## config.mk

```make
export PLATFORM = asap7
export DESIGN_NAME = keypad_scanner
export DESIGN_NICKNAME = d
export VERILOG_FILES = /design/src/rtl/keypad_scanner.sv
export SDC_FILE = /design/constraint.sdc
export NUM_CORES = 1
export LEC_CHECK = 0
export ABC_AREA = 1
export BUFFER_PORTS_ARGS = -buffer_cell BUFx4_ASAP7_75t_R
export CAP_MARGIN = 20
export CORE_ASPECT_RATIO = 0.6
export CORE_MARGIN = 1.5
export CORE_UTILIZATION = 60
export CORNER = WC
export DETAILED_ROUTE_END_ITERATION = 8
export HOLD_SLACK_MARGIN = 15.0
export MAX_ROUTING_LAYER = M5
export PLACE_DENSITY = 0.8
export SLEW_MARGIN = 0
export SYNTH_ARGS = -nofsm -noshare
export SYNTH_HDL_FRONTEND = slang
export SYNTH_SLANG_ARGS = --single-unit
```

## constraint.sdc

```tcl
# times in ps, capacitances in fF
create_clock -name clk -period 463 [get_ports clk]
set_clock_uncertainty 5 [all_clocks]
set_input_delay 69.45 -clock clk [delete_from_list [all_inputs] [get_ports clk]]
set_output_delay 69.45 -clock clk [all_outputs]
set_load 5 [all_outputs]
```

## src/rtl/keypad_scanner.sv

```systemverilog
// 4x4 matrix keypad scanner: column scan, press/release debounce, one-entry code buffer.
// Define KEYPAD_REPEAT_EN to reissue the held key every REPEAT_CYCLES cycles.
module keypad_scanner #(
  parameter int SCAN_DIV        = 1000,
  parameter int DEBOUNCE_CYCLES = 200000,
  parameter int REPEAT_CYCLES   = 5000000
) (
  input  logic       clk,
  input  logic       rst_n,
  input  logic [3:0] rows,
  output logic [3:0] cols,
  output logic [3:0] key_code,
  output logic       key_valid,
  input  logic       key_ready,
  output logic       overrun
);

  typedef enum logic [1:0] {SCAN, DEB_PRESS, HELD, DEB_RELEASE} state_t;

  localparam logic [15:0] DIV_LAST = 16'(SCAN_DIV - 1);
  localparam logic [23:0] DEB_LAST = 24'(DEBOUNCE_CYCLES - 1);

  state_t      r_state;
  logic [3:0]  r_rows_meta;
  logic [3:0]  r_rows_s;
  logic [1:0]  r_col;
  logic [1:0]  r_row;
  logic [3:0]  r_cols;
  logic [15:0] r_div_cnt;
  logic [23:0] r_deb_cnt;
  logic [3:0]  r_key_code;
  logic        r_key_valid;
  logic        r_overrun;

  logic [1:0]  w_low_row;
  logic [1:0]  w_next_col;
  logic        w_any_low;
  logic        w_row_low;
  logic        w_deb_done;
  logic        w_rep_fire;
  logic        w_issue;
  logic        w_consume;

  // Lowest-index low row wins when several rows of the column are pressed.
  always_comb begin
    w_low_row = 2'd3;
    if (!r_rows_s[2]) w_low_row = 2'd2;
    if (!r_rows_s[1]) w_low_row = 2'd1;
    if (!r_rows_s[0]) w_low_row = 2'd0;
  end

  assign w_any_low  = (r_rows_s != 4'hF);
  assign w_next_col = r_col + 2'd1;
  assign w_row_low  = ~r_rows_s[r_row];
  assign w_deb_done = (r_deb_cnt == DEB_LAST);
  assign w_consume  = r_key_valid & key_ready;
  assign w_issue    = ((r_state == DEB_PRESS) && w_row_low && w_deb_done) || w_rep_fire;

  always_ff @(posedge clk or negedge rst_n) begin
    if (!rst_n) begin
      r_rows_meta <= 4'hF;
      r_rows_s    <= 4'hF;
    end else begin
      r_rows_meta <= rows;
      r_rows_s    <= r_rows_meta;
    end
  end

  always_ff @(posedge clk or negedge rst_n) begin
    if (!rst_n) begin
      r_state   <= SCAN;
      r_col     <= 2'd0;
      r_row     <= 2'd0;
      r_cols    <= 4'b1110;
      r_div_cnt <= 16'd0;
      r_deb_cnt <= 24'd0;
    end else begin
      case (r_state)
        SCAN: begin
          if (r_div_cnt == DIV_LAST) begin
            r_div_cnt <= 16'd0;
            if (w_any_low) begin
              r_row     <= w_low_row;
              r_deb_cnt <= 24'd0;
              r_state   <= DEB_PRESS;
            end else begin
              r_col  <= w_next_col;
              r_cols <= ~(4'b0001 << w_next_col);
            end
          end else begin
            r_div_cnt <= r_div_cnt + 16'd1;
          end
        end
        DEB_PRESS: begin
          if (w_row_low) begin
            if (w_deb_done) begin
              r_state   <= HELD;
              r_deb_cnt <= 24'd0;
            end else begin
              r_deb_cnt <= r_deb_cnt + 24'd1;
            end
          end else begin
            r_state   <= SCAN;
            r_col     <= w_next_col;
            r_cols    <= ~(4'b0001 << w_next_col);
            r_div_cnt <= 16'd0;
            r_deb_cnt <= 24'd0;
          end
        end
        HELD: begin
          if (!w_row_low) begin
            r_state   <= DEB_RELEASE;
            r_deb_cnt <= 24'd0;
          end
        end
        DEB_RELEASE: begin
          if (!w_row_low) begin
            if (w_deb_done) begin
              r_state   <= SCAN;
              r_col     <= w_next_col;
              r_cols    <= ~(4'b0001 << w_next_col);
              r_div_cnt <= 16'd0;
              r_deb_cnt <= 24'd0;
            end else begin
              r_deb_cnt <= r_deb_cnt + 24'd1;
            end
          end else begin
            r_state   <= HELD;
            r_deb_cnt <= 24'd0;
          end
        end
        default: r_state <= SCAN;
      endcase
    end
  end

`ifdef KEYPAD_REPEAT_EN
  localparam logic [31:0] REP_LAST = 32'(REPEAT_CYCLES - 1);
  logic [31:0] r_rep_cnt;

  // Restarted during every press debounce so the first repeat lands one full interval after the initial code.
  always_ff @(posedge clk or negedge rst_n) begin
    if (!rst_n) begin
      r_rep_cnt <= 32'd0;
    end else if (r_state == DEB_PRESS) begin
      r_rep_cnt <= 32'd0;
    end else if ((r_state == HELD) && w_row_low) begin
      r_rep_cnt <= (r_rep_cnt == REP_LAST) ? 32'd0 : r_rep_cnt + 32'd1;
    end
  end

  assign w_rep_fire = (r_state == HELD) && w_row_low && (r_rep_cnt == REP_LAST);
`else
  assign w_rep_fire = 1'b0;
`endif

  always_ff @(posedge clk or negedge rst_n) begin
    if (!rst_n) begin
      r_key_code  <= 4'd0;
      r_key_valid <= 1'b0;
      r_overrun   <= 1'b0;
    end else begin
      r_overrun <= 1'b0;
      if (w_issue) begin
        if (!r_key_valid || w_consume) begin
          r_key_code  <= {r_row, r_col};
          r_key_valid <= 1'b1;
        end else begin
          r_overrun <= 1'b1;
        end
      end else if (w_consume) begin
        r_key_valid <= 1'b0;
      end
    end
  end

  assign cols      = r_cols;
  assign key_code  = r_key_code;
  assign key_valid = r_key_valid;
  assign overrun   = r_overrun;

endmodule

```

==> results.sh, run 1 <==
export IMPL_status="completed"
export IMPL_drive_gt1_share_pct=31.8
export IMPL_fmax_mhz=2240
export IMPL_syn_area_um2=65.0
export IMPL_cts_sinks=64
export IMPL_powerDensity_mw_per_mm2=2490
export IMPL_drc_errors=0
export IMPL_clk_latency_ps=92
export IMPL_tritoncts="built"
export IMPL_post_route_util_pct=71.3
export IMPL_drt_iter0_markers=82
export IMPL_fin_nets=575
export IMPL_slew_violations=0
export IMPL_drtAntennaViolNets=0
export IMPL_reg2reg_slack_ps=17
export IMPL_ys_flop_type="DFFASRHQNx1"
export IMPL_dpl_cell_area_um2=71.6
export IMPL_core_um2=105
export IMPL_vias=4032
export IMPL_die_h_um=11.1
export IMPL_hold_viol_final=0
export IMPL_h_tree_depth=3
export IMPL_routed_wl_um=1050
export IMPL_n_fill_cell=518
export IMPL_rsz0062_at_grt="false"
export IMPL_pin_count=17
export IMPL_crit_required_ps=519
export IMPL_drt_pass1_iterations=4
export IMPL_synth_cell_type_count=32
export IMPL_ir_drop_mv=1.11
export IMPL_n_antenna_cell=0
export IMPL_synthTopCellsByCount="64 x DFFASRHQNx1, 54 x INVx1, 47 x OAI21x1, 45 x NOR2x1, 44 x NAND2x1"
export IMPL_cts_clk_slew_worst_paths_ps=33
export IMPL_ys_seq_elements=64
export IMPL_start_util_pct=62.0
export IMPL_avgSynthCellArea_um2=0.147
export IMPL_num_rows=29
export IMPL_synth_largest_area_cell="DFFASRHQNx1"
export IMPL_grt_pass1_wl_um=1760
export IMPL_setup_viol=0
export IMPL_fp_dieArea_um2=182
export IMPL_synth_area_leaders="DFFASRHQNx1 37%, OAI21x1 8.4%, NOR2x1 6.1%"
export IMPL_gp_congestion=0.575
export IMPL_cts_made_buffers=9
export IMPL_finalInstanceArea_um2=74.8
export IMPL_min_period_ps=446
export IMPL_leakage_nw=892
export IMPL_crit_type="reg2reg"
export IMPL_overflow=0
export IMPL_netlist_instances=443
export IMPL_crit_arrival_ps=502
export IMPL_clock_root_buffer="BUFx4"
export IMPL_crit_path_max_fanout=13
export IMPL_io_buffer_count=16
export IMPL_wl_per_cell_um=1.66
export IMPL_grt_start_max_net_pins=65
export IMPL_worstMarginPinSlew_ps=259
export IMPL_dpl_hpwl_um=798
export IMPL_start_kind="register"
export IMPL_yosysMostFrequentCell="DFFASRHQNx1"
export IMPL_die_w_um=16.4
export IMPL_synth_seq_area_share_pct=37.3
export IMPL_netlist_area_leader_share_pct=37.3
export IMPL_drt_vias_per_instance=6.39
export IMPL_async_flop_share_pct=100
export IMPL_syn_to_final_growth_pct=15.0
export IMPL_yosysWarnings=1
export IMPL_drv_cap=0
export IMPL_final_setup_tns_ps=0
export IMPL_finalCritPeriodShare_pct=96.4
export IMPL_grt_pass1_vias=3723
export IMPL_track_usage_pct=9.73
export IMPL_slew_headroom_pct=19.0
export IMPL_end_kind="register"
export IMPL_hp_class="in2async"
export IMPL_cts_max_path_buffers=2
==> worst max-delay path, stage by stage, from the launching register on <==
cell	delay [ps]
DFFASRHQNx1	132
INVx4	34
NOR2x2	23
NOR2x2	26
NOR2x2	27
OAI21x1	28
INVx2	17
OAI21x1	24
BUFx10	60
NAND2x2	18
OAI21x1	13
==> cell usage in the layout (no fill, tap or decap), types with 5 or more instances in the layout <==
master	count
AOI21x1	7
BUFx4	25
INVx3	5
OAI22x1	16
DFFASRHQNx1	64
INVx1	54
OAI21x1	47
NOR2x1	45
INVx2	5
AND2x2	17
TIEHIx1	64
AO21x1	9
XNOR2x2	6
XOR2x2	21
NOR2x2	14
AND3x1	13
NAND2x1	44
NAND2x2	24
BUFx2	43
NOR3x1	6
NAND3x1	20
==> power breakdown <==
part / internal (mW) / switching (mW) / leakage [nW]
sequential: 0.0781 / 0.000631 / 130
combinational: 0.00240 / 0.00673 / 731
clock: 0.0498 / 0.0472 / 30.9
==> kinds of logic after synthesis <==
| kind of cell | synth area share [%] |
|---|---|
| AO/OA/AOI/OAI | 15.1 |
| XOR/XNOR | 6.66 |
| buffers and inverters | 8.43 |
| flip-flops | 37.3 |
| other | 0.0673 |
| AND/OR/NAND/NOR | 32.4 |
==> registers in the layout, indices dropped and copies added, names as in the netlist <==
register / cells
key_valid: 1
key_code: 4
r_deb_cnt: 24
r_col: 2
r_div_cnt: 16
r_state: 2
cols: 4
r_rows_s: 4
overrun: 1
r_rows_meta: 4
r_row: 2
==> repair_timing <==
item,in CTS,in global routing
resized for setup,0,7
hold buffers,8,1
endpoints found under the hold margin,4,1
setup buffers,0,4
setup endpoints to repair,0,19
==> cell type report <==
cell class	instances	area (um^2)	share of cell area [%]
clock inverter	4	0.292	0.390
tie	64	2.80	3.74
multi-input combinational	300	35.4	47.3
clock buffer	12	1.50	2.01
inverter	63	3.00	4.02
sequential	64	24.3	32.4
timing repair buffer	66	5.85	7.82
tap	58	1.69	2.26
==> layer usage <==
layer / track usage, % / vias to the layer above / part of all wire, % / routed length [um]
M7: - / - / 0 / 0
M6: - / 0 / 0 / 0
M5: 1.73 / 0 / 1.8 / 19
M4: 2.29 / 20 / 8.3 / 87
M3: 13.7 / 179 / 47 / 489
M2: 19.0 / 2253 / 43 / 448
M1: - / 1580 / - / -
==> final timing paths <==
| check | endpoint | from | cells after the start |
|---|---|---|---|
| max | r_div_cnt[5] | r_row[0] | 10 |
| min | key_code[1] | rst_n | 1 |
| max reg2reg | r_div_cnt[5] | r_row[0] | 10 |
| min reg2reg | r_rows_s[2] | r_rows_meta[2] | 1 |
| max in group asynchronous | r_rows_meta[3] | rst_n | 1 |
| min in group clk | r_rows_meta[3] | rows[3] | 3 |
==> stage by stage <==
step	hold slack, ps	worst slack, ps	total power [mW]	cells
after CTS	16.3	1.88	0.187	626
after detailed placement	63.4	8.19	0.0898	602
final	11.4	16.5	0.186	631
after global routing	20.9	0.916	0.192	631
after floorplan	21.6	18.2	0.0859	506
after global placement	64.6	18.1	0.0898	602
No activity file was read; power rests on OpenSTA's default activity.
==> inputs of run 2 (changes only) <==
--- a/config.mk
+++ b/config.mk
@@ -6,7 +6,7 @@
 export NUM_CORES = 1
 export LEC_CHECK = 0
 export ABC_AREA = 1
-export BUFFER_PORTS_ARGS = -buffer_cell BUFx4_ASAP7_75t_R
+export BUFFER_PORTS_ARGS = -buffer_cell BUFx2_ASAP7_75t_R
 export CAP_MARGIN = 20
 export CORE_ASPECT_RATIO = 0.6
 export CORE_MARGIN = 1.5
==> results.sh, run 2 (synthesis results as in run 1) <==
export IMPL_status="completed"
export IMPL_p_int_mw=0.147
export IMPL_regArea_um2=24.3
export IMPL_powerDensity_mw_per_mm2=2670
export IMPL_clk_latency_ps=90
export IMPL_grt_start_max_net_pins=41
export IMPL_critPathMaxStageDelay_ps=129
export IMPL_layout_commonest_cell="BUFx2"
export IMPL_min_period_ps=454
export IMPL_drt_pass1_iterations=3
export IMPL_wl_per_cell_um=1.67
export IMPL_hp_class="in2async"
export IMPL_clock_root_buffer="BUFx4"
export IMPL_tritoncts="built"
export IMPL_vias=4071
export IMPL_n_fill_cell=531
export IMPL_rr_endpoint="r_col[0]"
export IMPL_cts_max_path_buffers=2
export IMPL_die_h_um=11.1
export IMPL_io_buffer_count=16
export IMPL_syn_to_final_growth_pct=15.2
export IMPL_cts_clk_slew_worst_paths_ps=31
export IMPL_p_clk_share_pct=55.6
export IMPL_reg2reg_slack_ps=9
export IMPL_drt_iter0_markers=66
export IMPL_crit_start="r_row[0]"
export IMPL_core_um2=105
export IMPL_layout_common_cells="65 x BUFx2, 64 x DFFASRHQNx1, 64 x TIEHIx1"
export IMPL_fin_nets=582
export IMPL_die_w_um=16.4
export IMPL_worstRegToRegCells=10
export IMPL_cp_slowest_cell="DFFASRHQNx1"
export IMPL_fp_dieArea_um2=182
export IMPL_cts_sinks=64
export IMPL_routed_wl_um=1070
export IMPL_overflow=0
export IMPL_start_util_pct=62.0
export IMPL_pin_count=17
export IMPL_cp_cell_sequence="INVx4 > NOR2x2 > NOR2x2 > NOR2x2 > OAI21x1 > INVx2 > OAI21x1 > BUFx6f > OAI21x1 > NAND2x1"
export IMPL_pwr_share_seq_pct=39.5
export IMPL_hold_viol_final=0
export IMPL_drt_vias_per_instance=6.38
export IMPL_crit_arrival_ps=514
export IMPL_cts_made_buffers=9
export IMPL_drtAntennaViolNets=0
export IMPL_rr_startpoint="r_row[0]"
export IMPL_drv_cap=0
export IMPL_slew_violations=0
export IMPL_crit_type="reg2reg"
export IMPL_h_tree_depth=3
export IMPL_p_switching_mw=0.0516
export IMPL_p_comb_share_pct=4.9
export IMPL_total_power_mw=0.200
export IMPL_largest_reg_flops=24
export IMPL_worstMarginPinSlew_ps=207
export IMPL_grt_pass1_vias=3780
export IMPL_dpl_hpwl_um=826
export IMPL_end_kind="register"
export IMPL_regMostFlops="r_deb_cnt"
export IMPL_drive_gt1_share_pct=32.4
export IMPL_setup_viol=0
export IMPL_leakage_nw=881
export IMPL_grt_pass1_wl_um=1790
export IMPL_dpl_cell_area_um2=71.5
export IMPL_finalInstanceArea_um2=74.9
export IMPL_n_antenna_cell=0
export IMPL_crit_path_max_fanout=13
export IMPL_num_rows=29
export IMPL_finalCritPeriodShare_pct=98.0
export IMPL_start_kind="register"
export IMPL_multi_input_area_um2=35.2
export IMPL_reg_top3="r_deb_cnt: 24 flops, r_div_cnt: 16 flops"
export IMPL_drc_errors=0
export IMPL_track_usage_pct=9.87
export IMPL_rsz0062_at_grt="true"
export IMPL_switching_share_pct=25.8
export IMPL_gp_congestion=0.577
export IMPL_crit_required_ps=523
export IMPL_fmax_mhz=2200
export IMPL_ir_drop_mv=1.40
export IMPL_slew_headroom_pct=35.2
-- run 2: cell types whose count changed in the layout (fill, tap and decap cells not counted) --
| cell | delta |
|---|---|
| BUFx2 | +22 |
| BUFx4 | -16 |
| INVx3 | -4 |
| BUFx3 | +2 |
| BUFx8 | +2 |
| BUFx10 | -1 |
| BUFx5 | +1 |
| BUFx6f | +1 |
| NOR3x1 | +1 |
| NOR3x2 | -1 |
-- run 2: power groups by stage --
stage	registers (mW)	clock network, mW	logic [mW]
finish	0.0789	0.111	0.00986
floorplan	0.0810	0	0.00487
detailed placement	0.0811	0	0.00859
global placement	0.0811	0	0.00850
CTS	0.0789	0.112	0.00973
global route	0.0789	0.116	0.0106
-- run 2: through the flow --
stage	TNS, ps	utilization [%]	hold slack [ps]	std cells	setup WS, ps
2_1_floorplan	0	-	21.6	506	18.2
3_3_place_gp	0	68.2	64.2	607	16.1
3_5_place_dp	0	68.2	63.6	607	8.55
4_1_cts	0	70.9	21.8	633	4.83
5_1_grt	-27.1	71.4	19.6	638	-6.61
6_report	0	71.4	22.5	638	9.46
-- run 2: area by class of cell --
type	instances	area share (%)
tie cells	64	3.74
repair buffers	73	7.71
well taps	58	2.26
inverters	63	4.01
flip-flops and latches	64	32.4
multi-input cells	300	47.1
clock buffers	16	2.84
-- run 2: per-layer routing --
layer	vias to the layer above	wire, um	global-route usage [%]
M1	1595	-	-
M2	2253	450	19.1
M3	207	508	14.2
M4	16	91	2.22
M5	0	15	1.59
M6	0	0	-
M7	-	0	-
-- run 2: repair_timing --
| item | 4_1_cts | 5_1_grt |
|---|---|---|
| hold buffers | 10 | 0 |
| hold endpoints to repair | 33 | 0 |
| resized for setup | 0 | 3 |
| setup buffers | 0 | 5 |
| endpoints found under the setup margin | 0 | 21 |
-- run 2: worst max path at each step --
stage,endpoint
after detailed placement,r_div_cnt[9]
after floorplan,r_div_cnt[0]
after global routing,r_col[0]
after global placement,r_div_cnt[9]
final,r_col[0]
after CTS,r_div_cnt[12]
-- run 2: worst max-delay path: cells and delay by family, from the launching register on --
family                 cells  cell delay, ps
DFF                        1             129
AOI/OAI and AO/OA          3              80
buffers and inverters      3             110
and+or+nand+nor            4             100
